$ cat config.mk
export PLATFORM = ihp-sg13g2
export DESIGN_NAME = zigzag_reorder_buf_flat
export DESIGN_NICKNAME = d
export VERILOG_FILES = /design/src/rtl/zigzag_reorder_buf_pkg.sv /design/src/rtl/zigzag_reorder_buf_if.sv /design/src/rtl/zigzag_reorder_buf_bank.sv /design/src/rtl/zigzag_reorder_buf.sv /design/src/flat_wrapper.sv
export SDC_FILE = /design/constraint.sdc
export NUM_CORES = 2
export LEC_CHECK = 0
export BUFFER_PORTS_ARGS = -buffer_cell sg13g2_buf_2
export CAP_MARGIN = 20
export CORE_AREA = 35 35 555 506
export CTS_BUF_LIST = sg13g2_buf_4
export CTS_CLUSTER_SIZE = 7
export DETAILED_ROUTE_END_ITERATION = 12
export DIE_AREA = 0 0 590 541
export PLACE_DENSITY_LB_ADDON = 0.3
export SYNTH_ARGS = -nofsm -noshare
export SYNTH_HDL_FRONTEND = slang
export SYNTH_SLANG_ARGS = --single-unit
$ cat constraint.sdc
create_clock -name clk -period 2.1 [get_ports clk]
set_clock_uncertainty 0.1 [all_clocks]
set_input_delay 0.21 -clock clk [delete_from_list [all_inputs] [get_ports clk]]
set_output_delay 0.21 -clock clk [all_outputs]
set_load 0.005 [all_outputs]
$ cat src/rtl/zigzag_reorder_buf_pkg.sv
// Shared types and constant functions for the zigzag reorder buffer.
// zz_addr/zz_pos walk the JPEG zigzag path and serve both 4x4 and 8x8 blocks.
package zigzag_pkg;

    typedef enum logic [1:0] {
        BANK_EMPTY    = 2'd0,
        BANK_FILLING  = 2'd1,
        BANK_FULL     = 2'd2,
        BANK_DRAINING = 2'd3
    } bank_state_e;

    function automatic bit dim_legal(input int dim);
        return (dim == 4) || (dim == 8);
    endfunction

    // Raster address of the k-th coefficient in zigzag order.
    function automatic int zz_addr(input int dim, input int k);
        int r;
        int c;
        r = 0;
        c = 0;
        for (int n = 0; n < k; n++) begin
            if (((r + c) % 2) == 0) begin
                if (c == dim - 1)  r = r + 1;
                else if (r == 0)   c = c + 1;
                else begin
                    r = r - 1;
                    c = c + 1;
                end
            end else begin
                if (r == dim - 1)  c = c + 1;
                else if (c == 0)   r = r + 1;
                else begin
                    r = r + 1;
                    c = c - 1;
                end
            end
        end
        return r * dim + c;
    endfunction

    // Zigzag position of raster address a (inverse of zz_addr).
    function automatic int zz_pos(input int dim, input int a);
        int pos;
        pos = 0;
        for (int k = 0; k < dim * dim; k++) begin
            if (zz_addr(dim, k) == a) pos = k;
        end
        return pos;
    endfunction

endpackage

$ cat src/rtl/zigzag_reorder_buf_if.sv
// Raster-in / zigzag-out stream bundle; slave is the reorder buffer, master the surrounding datapath.
// out_eob/out_zero exist only when ZIGZAG_EOB_EN is defined.
interface zigzag_reorder_buf_if #(
    parameter int WIDTH = 12,
    parameter int DIM   = 8,
    parameter int IDXW  = $clog2(DIM * DIM)
);
    logic             in_valid;
    logic             in_ready;
    logic [WIDTH-1:0] in_data;
    logic             out_valid;
    logic             out_ready;
    logic [WIDTH-1:0] out_data;
    logic [IDXW-1:0]  out_idx;
    logic             out_last;
`ifdef ZIGZAG_EOB_EN
    logic [IDXW-1:0]  out_eob;
    logic             out_zero;

    modport master (
        output in_valid, in_data, out_ready,
        input  in_ready, out_valid, out_data, out_idx, out_last, out_eob, out_zero
    );
    modport slave (
        input  in_valid, in_data, out_ready,
        output in_ready, out_valid, out_data, out_idx, out_last, out_eob, out_zero
    );
`else
    modport master (
        output in_valid, in_data, out_ready,
        input  in_ready, out_valid, out_data, out_idx, out_last
    );
    modport slave (
        input  in_valid, in_data, out_ready,
        output in_ready, out_valid, out_data, out_idx, out_last
    );
`endif
endinterface

$ cat src/rtl/zigzag_reorder_buf_bank.sv
// One coefficient bank: synchronous write, combinational read.
// Contents are don't-care after reset; bank state lives in the parent.
module zigzag_bank #(
    parameter int WIDTH = 12,
    parameter int DEPTH = 64,
    parameter int AW    = $clog2(DEPTH)
) (
    input  logic             clk,
    input  logic             we,
    input  logic [AW-1:0]    waddr,
    input  logic [WIDTH-1:0] wdata,
    input  logic [AW-1:0]    raddr,
    output logic [WIDTH-1:0] rdata
);
    logic [WIDTH-1:0] mem [DEPTH];

    always_ff @(posedge clk) begin
        if (we) mem[waddr] <= wdata;
    end

    assign rdata = mem[raddr];

endmodule

$ cat src/rtl/zigzag_reorder_buf.sv
// Ping-pong raster->zigzag reorder; first output 2 cycles after a block's last input, zero bubbles between blocks.
// in_ready depends only on bank state; output register holds while out_ready is low. ZIGZAG_EOB_EN adds out_eob/out_zero.
module zigzag_reorder_buf
    import zigzag_pkg::*;
#(
    parameter int WIDTH = 12,
    parameter int DIM   = 8
) (
    input  logic                clk,
    input  logic                rst_n,
    zigzag_reorder_buf_if.slave bus
);
    localparam int              N    = DIM * DIM;
    localparam int              IDXW = $clog2(N);
    localparam logic [IDXW-1:0] LAST = IDXW'(N - 1);

    if (!dim_legal(DIM)) begin : g_dim_check
        $error("zigzag_reorder_buf: DIM must be 4 or 8");
    end

    bank_state_e      state [2];
    logic             wr_bank;
    logic             rd_bank;
    logic [IDXW-1:0]  wr_cnt;
    logic [IDXW-1:0]  rd_cnt;
    logic [IDXW-1:0]  zz_lut [N];
    logic [IDXW-1:0]  rd_addr;
    logic [WIDTH-1:0] rd_data [2];
    logic             wr_fire;
    logic             rd_avail;
    logic             load;

    logic             out_valid_q;
    logic [WIDTH-1:0] out_data_q;
    logic [IDXW-1:0]  out_idx_q;
    logic             out_last_q;

    for (genvar g = 0; g < N; g++) begin : g_zz_lut
        localparam logic [IDXW-1:0] ADDR = IDXW'(zz_addr(DIM, g));
        assign zz_lut[g] = ADDR;
    end

    assign bus.in_ready = (state[wr_bank] == BANK_EMPTY) || (state[wr_bank] == BANK_FILLING);
    assign wr_fire      = bus.in_valid && bus.in_ready;
    assign rd_avail     = (state[rd_bank] == BANK_FULL) || (state[rd_bank] == BANK_DRAINING);
    assign load         = (!out_valid_q || bus.out_ready) && rd_avail;
    assign rd_addr      = zz_lut[rd_cnt];

    for (genvar b = 0; b < 2; b++) begin : g_bank
        zigzag_bank #(
            .WIDTH (WIDTH),
            .DEPTH (N),
            .AW    (IDXW)
        ) u_bank (
            .clk   (clk),
            .we    (wr_fire && (wr_bank == 1'(b))),
            .waddr (wr_cnt),
            .wdata (bus.in_data),
            .raddr (rd_addr),
            .rdata (rd_data[b])
        );
    end

    // Writer and reader never own the same bank, so their state updates cannot collide.
    always_ff @(posedge clk or negedge rst_n) begin
        if (!rst_n) begin
            state[0]    <= BANK_EMPTY;
            state[1]    <= BANK_EMPTY;
            wr_bank     <= 1'b0;
            rd_bank     <= 1'b0;
            wr_cnt      <= '0;
            rd_cnt      <= '0;
            out_valid_q <= 1'b0;
            out_data_q  <= '0;
            out_idx_q   <= '0;
            out_last_q  <= 1'b0;
        end else begin
            if (wr_fire) begin
                if (wr_cnt == LAST) begin
                    state[wr_bank] <= BANK_FULL;
                    wr_cnt         <= '0;
                    wr_bank        <= ~wr_bank;
                end else begin
                    state[wr_bank] <= BANK_FILLING;
                    wr_cnt         <= wr_cnt + IDXW'(1);
                end
            end
            if (load) begin
                out_valid_q <= 1'b1;
                out_data_q  <= rd_data[rd_bank];
                out_idx_q   <= rd_cnt;
                out_last_q  <= (rd_cnt == LAST);
                if (rd_cnt == LAST) begin
                    state[rd_bank] <= BANK_EMPTY;
                    rd_cnt         <= '0;
                    rd_bank        <= ~rd_bank;
                end else begin
                    state[rd_bank] <= BANK_DRAINING;
                    rd_cnt         <= rd_cnt + IDXW'(1);
                end
            end else if (bus.out_ready) begin
                out_valid_q <= 1'b0;
            end
        end
    end

    assign bus.out_valid = out_valid_q;
    assign bus.out_data  = out_data_q;
    assign bus.out_idx   = out_idx_q;
    assign bus.out_last  = out_last_q;

`ifdef ZIGZAG_EOB_EN
    logic [IDXW-1:0] pos_lut [N];
    logic [IDXW-1:0] acc_eob;
    logic [IDXW-1:0] beat_eob;
    logic [IDXW-1:0] bank_eob [2];
    logic [IDXW-1:0] out_eob_q;
    logic            acc_nz;
    logic            beat_nz;
    logic            bank_zero [2];
    logic            out_zero_q;

    for (genvar g = 0; g < N; g++) begin : g_pos_lut
        localparam logic [IDXW-1:0] POS = IDXW'(zz_pos(DIM, g));
        assign pos_lut[g] = POS;
    end

    // Raster arrival is not monotonic in zigzag position, so keep a running maximum.
    assign beat_nz  = |bus.in_data;
    assign beat_eob = (beat_nz && (pos_lut[wr_cnt] > acc_eob)) ? pos_lut[wr_cnt] : acc_eob;

    always_ff @(posedge clk or negedge rst_n) begin
        if (!rst_n) begin
            acc_eob      <= '0;
            acc_nz       <= 1'b0;
            bank_eob[0]  <= '0;
            bank_eob[1]  <= '0;
            bank_zero[0] <= 1'b0;
            bank_zero[1] <= 1'b0;
            out_eob_q    <= '0;
            out_zero_q   <= 1'b0;
        end else begin
            if (wr_fire) begin
                if (wr_cnt == LAST) begin
                    bank_eob[wr_bank]  <= beat_eob;
                    bank_zero[wr_bank] <= !(acc_nz || beat_nz);
                    acc_eob            <= '0;
                    acc_nz             <= 1'b0;
                end else begin
                    acc_eob <= beat_eob;
                    acc_nz  <= acc_nz || beat_nz;
                end
            end
            if (load) begin
                out_eob_q  <= bank_eob[rd_bank];
                out_zero_q <= bank_zero[rd_bank];
            end
        end
    end

    assign bus.out_eob  = out_eob_q;
    assign bus.out_zero = out_zero_q;
`endif

endmodule

$ cat src/flat_wrapper.sv
// flat-port wrapper written by rule: the top's interface ports become plain ports
module zigzag_reorder_buf_flat import zigzag_pkg::*;
#(
    parameter int WIDTH = 12,
    parameter int DIM   = 8
)
  (clk, rst_n, bus_in_valid, bus_in_data, bus_out_ready, bus_in_ready, bus_out_valid, bus_out_data, bus_out_idx, bus_out_last);
  zigzag_reorder_buf_if #(.WIDTH(WIDTH), .DIM(DIM)) bus_i ();
  input  logic clk;
  input  logic rst_n;
  input wire logic [$bits(bus_i.in_valid)-1:0] bus_in_valid;
  input wire logic [$bits(bus_i.in_data)-1:0] bus_in_data;
  input wire logic [$bits(bus_i.out_ready)-1:0] bus_out_ready;
  output wire logic [$bits(bus_i.in_ready)-1:0] bus_in_ready;
  output wire logic [$bits(bus_i.out_valid)-1:0] bus_out_valid;
  output wire logic [$bits(bus_i.out_data)-1:0] bus_out_data;
  output wire logic [$bits(bus_i.out_idx)-1:0] bus_out_idx;
  output wire logic [$bits(bus_i.out_last)-1:0] bus_out_last;
  assign bus_i.in_valid = bus_in_valid;
  assign bus_i.in_data = bus_in_data;
  assign bus_i.out_ready = bus_out_ready;
  assign bus_in_ready = bus_i.in_ready;
  assign bus_out_valid = bus_i.out_valid;
  assign bus_out_data = bus_i.out_data;
  assign bus_out_idx = bus_i.out_idx;
  assign bus_out_last = bus_i.out_last;
  zigzag_reorder_buf #(.WIDTH(WIDTH), .DIM(DIM)) u_core (.clk(clk), .rst_n(rst_n), .bus(bus_i));
endmodule
==> flow_summary.json <==
{
  "outcome": "complete, but fails checks",
  "grt_pass1_vias": 53488,
  "clock_path_buffers": 4,
  "clockRootBuffer": "buf_4",
  "period_needed_ps": 2810,
  "rows": 123,
  "relSlewSlack_pct": 79.8,
  "path_clk_slew_ps": 60,
  "cp_common_cell": "buf_2",
  "dieArea_mm2": 0.319,
  "critPathMaxStageDelay_ps": 320,
  "hold_viol": 0,
  "violations": "max-fanout violations, negative setup slack",
  "cts_tree": "done",
  "dominantRegCellSynth": "dfrbpq_1",
  "ir_worst_vdd_mv": 18.0,
  "cp.arrival_ps": 3320,
  "nWellTaps": 0,
  "setup.worst_path.start": "u_core.rd_cnt[3]",
  "finalSetupViolCount": 12,
  "grtUsageTotal_pct": 12.2,
  "fin_setup_tns_ps": -7150,
  "ant_nets": 0,
  "cpMaxStageDelayCell": "nand4_1",
  "wl_per_cell_um": 37.7,
  "rsz0062_at_grt": "yes",
  "worst_setup_path_end_kind": "flip-flop",
  "syn_inst": 5382,
  "io_buffers": 36,
  "grt_first_pass_wirelength_um": 444000,
  "worst_slew_pin_slew_ps": 507,
  "syn_area_per_cell_um2": 25.6,
  "use_metal3_pct": 21.0,
  "detail_route.iter0.violations": 3066,
  "fmax_mhz": 356,
  "nets": 8070,
  "grt_max_degree": 17,
  "syn_area_mm2": 0.138,
  "drv_slew": 0,
  "yosysWarnings": 1,
  "drive_above_1_share_pct": 14.1,
  "cts_inserted_buffers": 349,
  "io-pin-count": 37,
  "crit_type": "reg -> reg",
  "gr-usage-metal4_pct": 0.836,
  "wl_um": 310000,
  "p_leak_uw": 6.00,
  "antenna_found_initial": 8,
  "drt_pass1_iterations": 5,
  "h-tree-depth": 6,
  "clock_latency_ps": 730,
  "cp_max_fo": 8,
  "syn_to_final_growth_pct": 18.8,
  "fin_ws_ps": -705,
  "grt_overflow_total": 0,
  "die_w_um": 590,
  "dp_slack_ps": -880,
  "hpwl_um": 239000,
  "grt_use_metal2_pct": 27.3,
  "seq_area_frac_synth_pct": 55.9,
  "antenna_cells": 0,
  "maxCapViolCount": 0,
  "fp.dieH_um": 541,
  "hold_class": "in -> async",
  "gp_congestion": 0.549,
  "remaining_drc_errors": 0,
  "final_common_cell": "mux2_1",
  "grt.busiest_layer": "Metal2",
  "dr_total_vias": 51012,
  "r2r_start": "u_core.rd_cnt[3]",
  "vias_per_cell": 6.20,
  "fin_crit_sh_pct": 134,
  "synth_cell_types": 41,
  "clock_sinks": 1572,
  "p_per_area_mw_per_mm2": 527,
  "ys_ff_latch": 1572,
  "initial_core_util_pct": 57.0,
  "drv_fanout": 1,
  "r2r_setup_slack_ps": -710,
  "cp-start-kind": "flip-flop",
  "crit_chain": "buf_2 > nand2b_1 > o21ai_1 > a221oi_1 > buf_2 > buf_2 > buf_8 > and2_2 > buf_4 > buf_2 > buf_2 > nand2_1 > a21oi_1 > o21ai_1 > nand4_1 > nand4_1 > buf_4 > nand3_1",
  "core_mm2": 0.242,
  "required_ps": 2610,
  "final_cell_mix": "mux2_1, dfrbpq_1, tiehi"
}
metal layers:
| metal | routed length (um) | part of all wire [%] |
|---|---|---|
| Metal5 | 1370 | 0.44 |
| Metal4 | 16800 | 5.4 |
| Metal3 | 145000 | 47 |
| Metal2 | 147000 | 47 |
critical path: cells and delay by family, from the launching register on:
family,cells,cell delay (ps)
simple gates,6,900
buf+inv,8,930
compound gates,4,480
flops,1,260
kinds of logic after synthesis:
logic type      Yosys count  synth area share (%)
mux                    1976                  30.1
flops                  1572                  55.9
simple gates            912                  5.78
buf+inv                 611                  5.71
compound gates          297                  2.29
xor+xnor                 13                 0.137
other cells               1               0.00527
Yosys cell counts (30+ instances only):
library cell | count | area share [%]
mux2_1 | 1693 | 22
dfrbpq_1 | 1572 | 56
nand2_1 | 303 | 1.6
buf_1 | 293 | 1.5
mux4_1 | 283 | 7.8
nor2_1 | 181 | 0.95
nand3_1 | 139 | 0.92
buf_2 | 111 | 0.73
buf_8 | 107 | 1.8
o21ai_1 | 99 | 0.65
a21oi_1 | 69 | 0.45
a22oi_1 | 61 | 0.48
a221oi_1 | 51 | 0.54
buf_4 | 49 | 0.52
nand4_1 | 44 | 0.35
and2_1 | 37 | 0.24
nor3_1 | 33 | 0.22
buf_16 | 30 | 0.99
cell type report:
| type | instances | area (um^2) |
|---|---|---|
| fillers | 10361 | 78100 |
| clock inverters | 139 | 811 |
| multi-input cells | 3198 | 53100 |
| inverters | 21 | 125 |
| repair buffers | 1376 | 15800 |
| clock buffers | 385 | 5590 |
| tie cells | 1536 | 11100 |
| flip-flops and latches | 1572 | 77000 |
registers in the layout (all words and copies together) (netlist names):
| name | count |
|---|---|
| u_core.g_bank.u_bank.mem | 1536 |
| u_core.bus.out_data | 12 |
| u_core.bus.out_idx | 6 |
| u_core.rd_cnt | 6 |
| u_core.wr_cnt | 6 |
| u_core.state | 2 |
| u_core.bus.out_last | 1 |
| u_core.bus.out_valid | 1 |
| u_core.rd_bank | 1 |
| u_core.wr_bank | 1 |
report_power, final:
part | internal [uW] | switching (uW)
logic | 12200 | 10200
clock network | 6960 | 7740
registers | 47200 | 1870
through the flow:
step	utilization [%]	hold slack (ps)	total power, uW	area [um^2]	cells
after floorplan	-	170	63300	149000	6917
after global placement	63.9	190	69700	154000	7597
after detailed placement	63.9	189	70100	154000	7599
after CTS	67.1	3.14	84700	162000	8173
after global routing	67.7	20.1	88600	164000	8227
final	67.7	134	86200	164000	8227
final timing paths:
path,endpoint,depth (start not counted)
setup / recovery,u_core.bus.out_data[7],18
hold / removal,u_core.rd_bank,3
setup reg to reg,u_core.bus.out_data[7],18
hold reg to reg,u_core.bus.out_last,2
max in group asynchronous,u_core.wr_cnt[0],4
min in group clk,u_core.g_bank[1].u_bank.mem[20][6],3
repair_timing:
item	4_1_cts	5_1_grt
pin swaps	57	89
setup buffers	37	59
endpoints found under the hold margin	497	4
hold buffers	15	1
resized for setup	110	132
setup endpoints to repair	12	23
Note: power is estimated with default switching activity, not from simulation.
